==> config.mk <==
export PLATFORM = ihp-sg13g2
export DESIGN_NAME = cfg_write_arbiter_flat
export DESIGN_NICKNAME = d
export VERILOG_FILES = /design/src/rtl/cfg_write_arbiter_if.sv /design/src/rtl/cfg_write_arbiter.sv /design/src/flat_wrapper.sv
export SDC_FILE = /design/constraint.sdc
export NUM_CORES = 1
export LEC_CHECK = 0
export ABC_AREA = 1
export BUFFER_PORTS_ARGS = -buffer_cell sg13g2_buf_2
export CAP_MARGIN = 20
export CORE_MARGIN = 18
export CORE_UTILIZATION = 30
export CTS_CLUSTER_SIZE = 5
export DETAILED_ROUTE_END_ITERATION = 10
export HOLD_SLACK_MARGIN = 0.1
export MAX_ROUTING_LAYER = Metal4
export SYNTH_ARGS = -nofsm -noshare
export SYNTH_HDL_FRONTEND = slang
export SYNTH_SLANG_ARGS = --single-unit
==> constraint.sdc <==
create_clock -name CLK -period 3.5 [get_ports CLK]
set_clock_uncertainty 0.1 [all_clocks]
set_input_delay 0.35 -clock CLK [delete_from_list [all_inputs] [get_ports CLK]]
set_output_delay 0.35 -clock CLK [all_outputs]
set_load 0.01 [all_outputs]
==> src/rtl/cfg_write_arbiter_if.sv <==
// Requester/write-port bundle for cfg_write_arbiter.
// Handshake: a requester raises REQ[i] with REQ_ADDR/REQ_DATA slice i stable and holds all three
// until it sees ACK[i] or ERR[i] (one-cycle pulses), then drops REQ[i] in the following cycle.
interface cfg_write_arbiter_if #(
  parameter int NREQ = 2
);
  logic [NREQ-1:0]      REQ;
  logic [3*NREQ-1:0]    REQ_ADDR;
  logic [16*NREQ-1:0]   REQ_DATA;
  logic                 UNLOCK;
  logic [NREQ-1:0]      ACK;
  logic [NREQ-1:0]      ERR;
  logic                 WREN;
  logic [2:0]           ABUS;
  logic [15:0]          DBUS;
  logic                 BUSY;
  logic [7:0]           VIOL_CNT;
  logic [1:0]           STATE_DBG;

  modport master (
    output REQ, REQ_ADDR, REQ_DATA, UNLOCK,
    input  ACK, ERR, WREN, ABUS, DBUS, BUSY, VIOL_CNT, STATE_DBG
  );

  modport slave (
    input  REQ, REQ_ADDR, REQ_DATA, UNLOCK,
    output ACK, ERR, WREN, ABUS, DBUS, BUSY, VIOL_CNT, STATE_DBG
  );
endinterface

==> src/rtl/cfg_write_arbiter.sv <==
// Round-robin arbiter for the configuration register write port, with one-shot unlock
// protection for SERVICE/BOD addresses and a saturating rejected-write counter.
module cfg_write_arbiter #(
  parameter int         NREQ       = 2,
  parameter logic [7:0] PROT_MASK  = 8'hF4,
  parameter int         UNLOCK_WIN = 16
) (
  input  logic                 CLK,
  input  logic                 RST,
  cfg_write_arbiter_if.slave   bus
);
  localparam int PW = (NREQ > 1) ? $clog2(NREQ) : 1;

  typedef enum logic [1:0] {IDLE = 2'd0, WRITE = 2'd1, DONE = 2'd2} state_t;

  state_t            state_q, state_n;
  logic [PW-1:0]     ptr_q, ptr_n;
  logic [PW-1:0]     gnt_q, gnt_n;
  logic [7:0]        cnt_q, cnt_n;
  logic              wren_q, wren_n;
  logic [2:0]        abus_q, abus_n;
  logic [15:0]       dbus_q, dbus_n;
  logic [NREQ-1:0]   ack_q, ack_n;
  logic [NREQ-1:0]   err_q, err_n;
  logic [7:0]        viol_q, viol_n;

  logic              found;
  logic [PW-1:0]     win;
  logic [PW-1:0]     cand;
  logic [2:0]        win_addr;
  logic [15:0]       win_data;
  logic              win_prot;
  logic              accept_prot;

  // First requester at or above PTR, wrapping modulo NREQ.
  always_comb begin
    found = 1'b0;
    win   = '0;
    cand  = '0;
    for (int k = 0; k < NREQ; k++) begin
      cand = PW'((int'(ptr_q) + k) % NREQ);
      if (!found && bus.REQ[cand]) begin
        found = 1'b1;
        win   = cand;
      end
    end
  end

  assign win_addr = bus.REQ_ADDR[int'(win)*3 +: 3];
  assign win_data = bus.REQ_DATA[int'(win)*16 +: 16];
  assign win_prot = PROT_MASK[win_addr];

  always_comb begin
    state_n     = state_q;
    ptr_n       = ptr_q;
    gnt_n       = gnt_q;
    wren_n      = 1'b0;
    ack_n       = '0;
    err_n       = '0;
    abus_n      = abus_q;
    dbus_n      = dbus_q;
    viol_n      = viol_q;
    accept_prot = 1'b0;
    case (state_q)
      IDLE: begin
        if (found) begin
          ptr_n = (win == PW'(NREQ - 1)) ? '0 : PW'(win + 1'b1);
          gnt_n = win;
          if (!win_prot || (cnt_q != 8'd0)) begin
            wren_n      = 1'b1;
            abus_n      = win_addr;
            dbus_n      = win_data;
            accept_prot = win_prot;
            state_n     = WRITE;
          end else begin
            err_n   = NREQ'(1) << win;
            viol_n  = (viol_q == 8'hFF) ? viol_q : viol_q + 8'd1;
            state_n = DONE;
          end
        end
      end
      WRITE: begin
        ack_n   = NREQ'(1) << gnt_q;
        state_n = DONE;
      end
      DONE:    state_n = IDLE;
      default: state_n = IDLE;
    endcase
  end

  // A fresh UNLOCK beats the one-shot clear; decisions above use the pre-update count.
  always_comb begin
    cnt_n = cnt_q;
    if (bus.UNLOCK)
      cnt_n = 8'(UNLOCK_WIN);
    else if (accept_prot)
      cnt_n = 8'd0;
    else if (cnt_q != 8'd0)
      cnt_n = cnt_q - 8'd1;
  end

  always_ff @(posedge CLK) begin
    if (RST) begin
      state_q <= IDLE;
      ptr_q   <= '0;
      gnt_q   <= '0;
      cnt_q   <= 8'd0;
      wren_q  <= 1'b0;
      abus_q  <= 3'd0;
      dbus_q  <= 16'd0;
      ack_q   <= '0;
      err_q   <= '0;
      viol_q  <= 8'd0;
    end else begin
      state_q <= state_n;
      ptr_q   <= ptr_n;
      gnt_q   <= gnt_n;
      cnt_q   <= cnt_n;
      wren_q  <= wren_n;
      abus_q  <= abus_n;
      dbus_q  <= dbus_n;
      ack_q   <= ack_n;
      err_q   <= err_n;
      viol_q  <= viol_n;
    end
  end

  assign bus.WREN      = wren_q;
  assign bus.ABUS      = abus_q;
  assign bus.DBUS      = dbus_q;
  assign bus.ACK       = ack_q;
  assign bus.ERR       = err_q;
  assign bus.VIOL_CNT  = viol_q;
  assign bus.BUSY      = (state_q != IDLE);
  assign bus.STATE_DBG = state_q;
endmodule

==> src/flat_wrapper.sv <==
// flat-port wrapper written by rule: the top's interface ports become plain ports
module cfg_write_arbiter_flat 
#(
  parameter int         NREQ       = 2,
  parameter logic [7:0] PROT_MASK  = 8'hF4,
  parameter int         UNLOCK_WIN = 16
)
  (CLK, RST, bus_REQ, bus_REQ_ADDR, bus_REQ_DATA, bus_UNLOCK, bus_ACK, bus_ERR, bus_WREN, bus_ABUS, bus_DBUS, bus_BUSY, bus_VIOL_CNT, bus_STATE_DBG);
  cfg_write_arbiter_if #(.NREQ(NREQ)) bus_i ();
  input  logic CLK;
  input  logic RST;
  input wire logic [$bits(bus_i.REQ)-1:0] bus_REQ;
  input wire logic [$bits(bus_i.REQ_ADDR)-1:0] bus_REQ_ADDR;
  input wire logic [$bits(bus_i.REQ_DATA)-1:0] bus_REQ_DATA;
  input wire logic [$bits(bus_i.UNLOCK)-1:0] bus_UNLOCK;
  output wire logic [$bits(bus_i.ACK)-1:0] bus_ACK;
  output wire logic [$bits(bus_i.ERR)-1:0] bus_ERR;
  output wire logic [$bits(bus_i.WREN)-1:0] bus_WREN;
  output wire logic [$bits(bus_i.ABUS)-1:0] bus_ABUS;
  output wire logic [$bits(bus_i.DBUS)-1:0] bus_DBUS;
  output wire logic [$bits(bus_i.BUSY)-1:0] bus_BUSY;
  output wire logic [$bits(bus_i.VIOL_CNT)-1:0] bus_VIOL_CNT;
  output wire logic [$bits(bus_i.STATE_DBG)-1:0] bus_STATE_DBG;
  assign bus_i.REQ = bus_REQ;
  assign bus_i.REQ_ADDR = bus_REQ_ADDR;
  assign bus_i.REQ_DATA = bus_REQ_DATA;
  assign bus_i.UNLOCK = bus_UNLOCK;
  assign bus_ACK = bus_i.ACK;
  assign bus_ERR = bus_i.ERR;
  assign bus_WREN = bus_i.WREN;
  assign bus_ABUS = bus_i.ABUS;
  assign bus_DBUS = bus_i.DBUS;
  assign bus_BUSY = bus_i.BUSY;
  assign bus_VIOL_CNT = bus_i.VIOL_CNT;
  assign bus_STATE_DBG = bus_i.STATE_DBG;
  cfg_write_arbiter #(.NREQ(NREQ), .PROT_MASK(PROT_MASK), .UNLOCK_WIN(UNLOCK_WIN)) u_core (.CLK(CLK), .RST(RST), .bus(bus_i));
endmodule
==> results of run 1 <==
==> stage by stage <==
stage                     util, %  cells  area, sq um  setup slack [ns]  hold slack [ns]
final                        39.1    430         5480              1.76            0.168
after global routing         39.1    430         5480              1.60            0.153
after CTS                    39.1    430         5480              1.75            0.160
after detailed placement     38.0    417         5330              1.59            0.174
after global placement       38.0    417         5330              1.67            0.166
after floorplan                 -    338         4640              2.12            0.143
==> state kept, by name (all words and copies together) (netlist names), 2 cells and up <==
signal	count
u_core.bus.DBUS	16
u_core.bus.ACK	2
u_core.bus.VIOL_CNT	8
u_core.bus.ABUS	3
u_core.bus.STATE_DBG	2
u_core.cnt_q	8
u_core.bus.ERR	2
==> cell usage after synthesis (all sizes together), types with 2 or more instances <==
library cell / number / area share, %
buf: 13 / 2.9
nor2: 57 / 11
a21oi: 31 / 6.5
inv: 17 / 2.1
nor3: 4 / 1.0
nand2: 55 / 9.5
xnor2: 3 / 1.0
dfrbpq: 44 / 50
xor2: 4 / 1.3
o21ai: 4 / 0.84
nor2b: 24 / 5.0
nand3: 32 / 6.7
nand2b: 2 / 0.42
==> critical path, stage by stage (launching register included) <==
cell and delay [ns]:
dfrbpq_1 0.21, nor2_2 0.08, nand3_1 0.22, nor4_2 0.37, nand3_1 0.39, nor2_1 0.15
nor2_1 0.06, nor2_1 0.05
==> kinds of logic after synthesis <==
group,after synthesis
XOR/XNOR,7
flip-flops,44
buffers and inverters,30
other,1
AND/OR/NAND/NOR,178
AO/OA/AOI/OAI,35
==> metal layers <==
metal | vias to the layer above | GRT usage [%] | part of all wire (%) | wire, um
Metal5 | - | - | 0 | 0
Metal4 | 0 | 0 | 0.97 | 89
Metal3 | 25 | 8.57 | 47 | 4340
Metal2 | 894 | 12.5 | 52 | 4740
Metal1 | 1204 | - | - | -
==> power breakdown <==
| part | switching [mW] | internal [mW] |
|---|---|---|
| Clock | 0.113 | 0.0979 |
| Combinational | 0.327 | 0.218 |
| Sequential | 0.0497 | 0.855 |
| Total | 0.490 | 1.17 |
==> worst max-delay path by stage <==
stage | start | to | slack [ns]
2_1_floorplan | bus_REQ[0] | u_core.bus.ABUS[0] | 2.12
3_3_place_gp | bus_REQ[0] | u_core.bus.DBUS[14] | 1.67
3_5_place_dp | bus_REQ[0] | u_core.bus.DBUS[1] | 1.59
4_1_cts | u_core.cnt_q[1] | u_core.bus.VIOL_CNT[1] | 1.75
5_1_grt | u_core.cnt_q[1] | u_core.bus.VIOL_CNT[1] | 1.60
6_report | u_core.cnt_q[1] | u_core.bus.VIOL_CNT[1] | 1.76
==> cell type report <==
| type | instances | area [sq um] | area share, % |
|---|---|---|---|
| clock buffers | 9 | 131 | 2.38 |
| tie cells | 44 | 319 | 5.83 |
| inverters | 17 | 92.5 | 1.69 |
| flip-flops and latches | 44 | 2160 | 39.4 |
| clock inverters | 4 | 21.8 | 0.397 |
| multi-input cells | 220 | 1950 | 35.6 |
| repair buffers | 92 | 807 | 14.7 |
==> run metrics, run 1 <==
vias in the first global route about 2,200; tapcell count 0; per-cell routed wire length 21.3 um; Distinct cells, synth 24; DP HPWL between 7 and 8 mm; Worst Hold Launch RST; Hold Path Class in2reg; initial antenna violation count 0; Die Area 24,400 sq um; worst r2r dst u_core.bus.VIOL_CNT[1]; Worst-path clk slew ~0.04 ns; Setup crit start kind register; largest family of logic cells by synthesized area simple AND/OR/NAND/NOR gates; Clock Sinks between 40 and 50; #FFs+latches synth 44; IO buf count 77; post-synthesis mux area share 0%; Cell Area, Synth 4330 sq um; Highest Clock Rate ~580 MHz; simple-gate portion of the synthesized area 35.4%; FP Rows 31; Pre-Repair DR Iteration Count 4; TritonCTS clock tree done; status finished clean; PostCTS Resize Cnt 0; final-report max-slew violation count 0; Via Count ~2,100; hold worst-path end u_core.gnt_q; RSZ-0062 raised after global routing false; cts bufs inserted 9; # H-tree levels 3; Worst Tran Pin Value 0.415 ns; die width 156 um; Filler Cells Inserted 921; nets 471; number of DRC markers in iteration 0 124; P_leak 551 nW; share of cells above drive strength 1 26.5%; via/cell ratio 4.94; Post-CTS Hold Buffers 0; starting density of the core 30.9%; crit-path max FO 8; final setup fails 0; commonest non-fill, non-tap cell in the layout buf_2; Crit. End Element register; max cap viols 0; Avg Inst Size Synth ~15 sq um; Die Ht 156 um; compound-gate portion of the synthesized area roughly 7.3%; setup bufs post-CTS 0; Area Growth Syn to Fin 26.5%; hold path depth 2; XOR/XNOR share of the synthesized area 2.35%; worst reg2reg startpoint u_core.cnt_q[1]; largest net degree at the start of global routing 9; WL final 9.17 mm; first-pass GRT wire length 13.9 mm; Root Driver buf_4; Synth warnings 1; Pwr Total 1.66 mW; setup TNS 0 ns; reg2reg path depth 7; RD Place Congestion 0.596; period utilisation layout 49.6%; Pwr Density around 300 nW/um^2; Post-DRT Antenna Nets 0; Clk Latency, worst-skew pair ~0.23 ns; Reg2Reg Setup Slack 1.76 ns; I/O pins 78; diode count 0; minimum clock period 1.74 ns; most frequent cells in the layout buf_2 (77), nand2_1 (52), dfrbpq_1 (44), tiehi (44), nor2_1 (34); Peak VDD IR approximately 7200 uV; GRT overflow 0; DRC 0; Synth Flop Type dfrbpq_1; endpoints failing hold 0; core area approximately 14,000 sq um; Crit Path Class reg2reg; GRT Util Overall 7.17%; max-fanout violation count 0; Mapped Cells 295; headroom to the max-slew limit 83.5%; post-synthesis sequential area ratio 49.8%; Worst Path Arrival 1.75 ns; clock tree buffer depth 2; Worst Path Required between 3 and 4 ns
(Power assumes the default switching activity.)
==> run 2, diff against run 1 <==
Clock period 3.5 ns to 1.5 ns, I/O delays scaled along.
==> run metrics, run 2 (same netlist as run 1, synthesis figures left out) <==
status finished clean; CP max-delay cell nand3_1; Pwr Density 702 nW/um^2; die width approximately 160 um; nets 496; Area after DPL between 5000 and 6000 sq um; minimum clock period between 1 and 1.5 ns; initial antenna violation count 0; RSZ-0062 raised after global routing false; max reg flops 16; Die Ht about 160 um; Crit Path Class reg2reg; setup TNS 0 ns; Clock Sinks 44; final instance area 5740 sq um; final setup fails 0; reg2reg path depth 10; DR WL Metal4 65 um; Pre-Repair DR Iteration Count 4; largest net degree at the start of global routing 9; IO buf count 77; Worst-path clk slew 0.04 ns; vias in the first global route 2,332; period utilisation layout 90.1%; worst stage delay on the critical path between 0.2 and 0.3 ns; most frequent cells in the layout buf_2 (83), nand2_1 (51), dfrbpq_1 (44), tiehi (44), nor2_1 (34); WL Metal2 4.88 mm; most frequent CP cell nand2_1; Worst Path Arrival 1.35 ns; via/cell ratio 4.76; Highest Clock Rate 740 MHz; DRC 0; cts bufs inserted 9; endpoints failing hold 0; WL final 9.14 mm; final-report max-slew violation count 0; Die Area 24,400 sq um; Crit. End Element register; Worst Tran Pin Value 0.275 ns; GRT overflow 0; Cell Count, Final, Fillers Out 455; crit-path max FO 7; # H-tree levels 3; clock tree buffer depth 2; Area Growth Syn to Fin 32.6%; headroom to the max-slew limit 89.0%; Post-DRT Antenna Nets 0; GRT Util Overall 7.13%; WL Metal3 4.19 mm; DP HPWL ~7.7 mm; P_leak about 540 nW; TritonCTS clock tree done; Clk Latency, worst-skew pair 0.22 ns; Setup crit start kind register; DP Cell Count 427; share of cells above drive strength 1 roughly 28%; RD Place Congestion 0.594; core area 14,000 sq um; crit-path cells inv_1, nand2_1, nand2_2, nand2_1, nand2_1, inv_1, nand2_2, nand3_1, nand3_1, nor2b_1; first-pass GRT wire length 14.4 mm; number of DRC markers in iteration 0 116; diode count 0; hold path depth 5; Worst Path Required 1.49 ns; max-fanout violation count 0; Root Driver buf_4; commonest non-fill, non-tap cell in the layout buf_2; per-cell routed wire length 20.1 um; FP Rows 31; starting density of the core 30.9%; Hold Path Class in2reg; max cap viols 0; Via Count 2,165; Peak VDD IR 9380 uV; tapcell count 0; I/O pins 78
==> run 2: changes by cell type in the layout (fill, tap and decap cells not counted), sizes merged <==
cell / previous run / this run
buf: 101 / 122
dlygate4sd3: 0 / 4
==> run 2: routing by layer <==
layer / vias up / track usage, % / part of all wire, %
Metal4: 0 / 0 / 0.71
Metal5: - / - / 0
Metal2: 898 / 12.5 / 53
Metal1: 1251 / - / -
Metal3: 16 / 8.51 / 46
==> run 2: worst max-delay path, delay by kind of cell, from the launching register on <==
kind / cells / cell delay (ns)
simple gates: 8 / 0.81
buf+inv: 2 / 0.12
flops: 1 / 0.18
==> run 2: what timing repair did <==
item	4_1_cts	5_1_grt
endpoints found under the hold margin	6	0
hold buffers	4	0
setup buffers	0	11
gates resized for setup	0	6
endpoints found under the setup margin	0	38
==> run 2: through the flow <==
step	power, mW	setup slack, ns	utilization [%]	hold slack, ns
6_report	4.03	0.149	41.0	0.131
3_5_place_dp	3.49	0.0642	38.7	0.168
3_3_place_gp	3.46	0.0744	38.7	0.163
5_1_grt	4.32	0.000651	41.0	0.131
4_1_cts	4.00	0.0424	40.2	0.121
2_1_floorplan	2.99	0.170	-	0.143
==> run 2: where the power goes <==
| part | internal, mW | switching [mW] | total (mW) |
|---|---|---|---|
| logic | 0.636 | 0.801 | 1.44 |
| registers | 2.00 | 0.112 | 2.11 |
| clock network | 0.228 | 0.257 | 0.486 |
| total | 2.86 | 1.17 | 4.03 |
==> run 2: final timing paths <==
path / from / to / slack [ns]
worst min-delay path: bus_REQ_DATA[4] / u_core.bus.DBUS[4] / 0.13
worst min register to register: u_core.gnt_q / u_core.bus.ACK[0] / 0.18
worst max-delay path: u_core.ptr_q / u_core.cnt_q[2] / 0.15
worst max register to register: u_core.ptr_q / u_core.cnt_q[2] / 0.15
==> run 2: final cells by class <==
cell class / instances / area, sq um
fill: 913 / 8260
sequential: 44 / 2160
multi-input combinational: 220 / 1960
timing repair buffer: 117 / 1070
tie: 44 / 319
clock buffer: 9 / 131
inverter: 17 / 92.5
clock inverter: 4 / 21.8
==> run 3, diff against run 2 <==
Settings changed: PLACE_DENSITY set to 0.62.
==> run metrics, run 3 (same netlist as run 1, synthesis figures left out) <==
status finished clean; endpoints failing hold 0; Pwr Density 704 nW/um^2; reg2reg path depth 8; Worst Path Required around 1.5 ns; period utilisation layout roughly 93%; worst reg2reg startpoint u_core.cnt_q[1]; commonest non-fill, non-tap cell in the layout buf_2; final setup fails 0; starting density of the core 30.9%; number of DRC markers in iteration 0 119; Post-DRT Antenna Nets 0; Register Area approximately 2200 sq um; diode count 0; I/O pins 78; Pwr Total 4.07 mW; nets between 500 and 600; Crit. End Element register; DP HPWL approximately 7.6 mm; WL Metal2 4.79 mm; headroom to the max-slew limit about 90%; Peak VDD IR 6400 uV; Die Area 24,400 sq um; Clk Latency, worst-skew pair 0.23 ns; via/cell ratio 4.83; GRT Util Overall between 7 and 8%; clock tree buffer depth 2; per-cell routed wire length 20.1 um; max cap viols 0; Worst Tran Pin Value 0.192 ns; # H-tree levels 3; Pre-Repair DR Iteration Count 4; crit-path max FO 6; Cell Count, Final, Fillers Out 460; share of cells above drive strength 1 28.0%; worst stage delay on the critical path 0.20 ns; most frequent cells in the layout buf_2 (86), nand2_1 (51), tiehi (44); max-fanout violation count 0; cts bufs inserted 9; Crit path max-delay family simple AND/OR/NAND/NOR gates; minimum clock period 1.39 ns; Via Count 2,223; CP bufs+invs 2; die width approximately 160 um; FP Rows 31; WL final 9.23 mm; Die Ht about 160 um; Clock power frac 11.8%; crit-path cells nor2_2, nand3_1, buf_2, nor4_2, nand3_1, buf_2, nand2_1, a21oi_1; Area after DPL 5420 sq um; Crit path depth 8; final instance area slightly below 6000 sq um; hold path depth 4; initial antenna violation count 0; Sequential Power Share 51.9%; first-pass GRT wire length around 14 mm; P_leak roughly 530 nW; Area Growth Syn to Fin 33.3%; GRT overflow 0; Worst Path Arrival 1.40 ns; Worst Hold Launch bus_REQ[1]; Net Sw Frac 28.9%; TritonCTS clock tree done; tapcell count 0; footprint of the multi-input gates 1960 sq um; RD Place Congestion 0.586; Internal 2.89 mW; IO buf count 77; dpl ws -0.00681 ns; Reg2Reg Setup Slack 0.11 ns; final-report max-slew violation count 0; Highest Clock Rate about 700 MHz; final worst setup slack approximately 0.11 ns; combinational power share 36.3%; vias in the first global route 2,313; Net Sw Power 1.17 mW; core area 14,000 sq um; hold worst-path end u_core.bus.ERR[0]; Clock Sinks 44; worst r2r dst u_core.bus.VIOL_CNT[2]; max reg flops 16; CP max-delay cell dfrbpq_2; Setup crit start kind register; Crit Path Class reg2reg; DP Cell Count approximately 430; largest net degree at the start of global routing 9; WL Metal3 between 4 and 5 mm; Worst-path clk slew 0.04 ns; DRC 0; Root Driver buf_4; DR WL Metal4 between 200 and 300 um; Filler Cells Inserted approximately 910; Hold Path Class in2reg
run 3: cell types whose count changed in the layout (fill, tap and decap cells not counted), sizes merged:
cell,previous run,this run
buf,122,127
run 3: repair_timing:
item | 4_1_cts | 5_1_grt
endpoints found under the setup margin | 2 | 36
setup buffers | 1 | 14
hold buffers | 4 | 0
pin swaps | 1 | 7
resized for setup | 0 | 11
hold endpoints to repair | 6 | 0
run 3: worst register-to-register path: stages (launching register included):
cell	delay [ns]
dfrbpq_2	0.20
nor2_2	0.08
nand3_1	0.15
buf_2	0.13
nor4_2	0.19
nand3_1	0.17
buf_2	0.15
nand2_1	0.04
a21oi_1	0.07
run 3: worst max path at each step:
stage                          startpoint                 endpoint
after global placement    u_core.cnt_q[1]        u_core.bus.ERR[0]
after global routing         u_core.ptr_q       u_core.bus.DBUS[8]
after detailed placement  u_core.cnt_q[1]  u_core.bus.STATE_DBG[1]
final                     u_core.cnt_q[1]   u_core.bus.VIOL_CNT[2]
after floorplan           u_core.cnt_q[1]       u_core.bus.ABUS[0]
after CTS                 u_core.cnt_q[1]  u_core.bus.STATE_DBG[1]
run 3: final cells by class:
| type | instances | share of cell area [%] |
|---|---|---|
| clock buffer | 9 | 2.26 |
| timing repair buffer | 122 | 18.9 |
| sequential | 44 | 37.4 |
| tie | 44 | 5.53 |
| clock inverter | 4 | 0.377 |
| inverter | 17 | 1.60 |
| multi-input combinational | 220 | 33.9 |
run 3: routing by layer:
metal   vias up  GRT usage (%)  part of all wire (%)
Metal5        -              -                     0
Metal3       44           8.48                    45
Metal1     1263              -                     -
Metal4        0          0.301                   2.8
Metal2      916           12.5                    52
run 3: through the flow:
stage / hold slack, ns / TNS [ns] / util, %
finish: 0.114 / 0 / 41.2
detailed placement: 0.164 / -0.00681 / 38.7
global placement: 0.169 / 0 / 38.7
CTS: 0.101 / 0 / 40.3
floorplan: 0.143 / 0 / -
global route: 0.108 / -0.00638 / 41.2
run 3: power by group through the flow:
stage	logic [mW]	clock network (mW)	registers, mW
floorplan	0.829	0	2.16
global placement	1.33	0	2.14
detailed placement	1.35	0	2.14
CTS	1.38	0.503	2.12
global route	1.66	0.548	2.14
finish	1.47	0.480	2.11
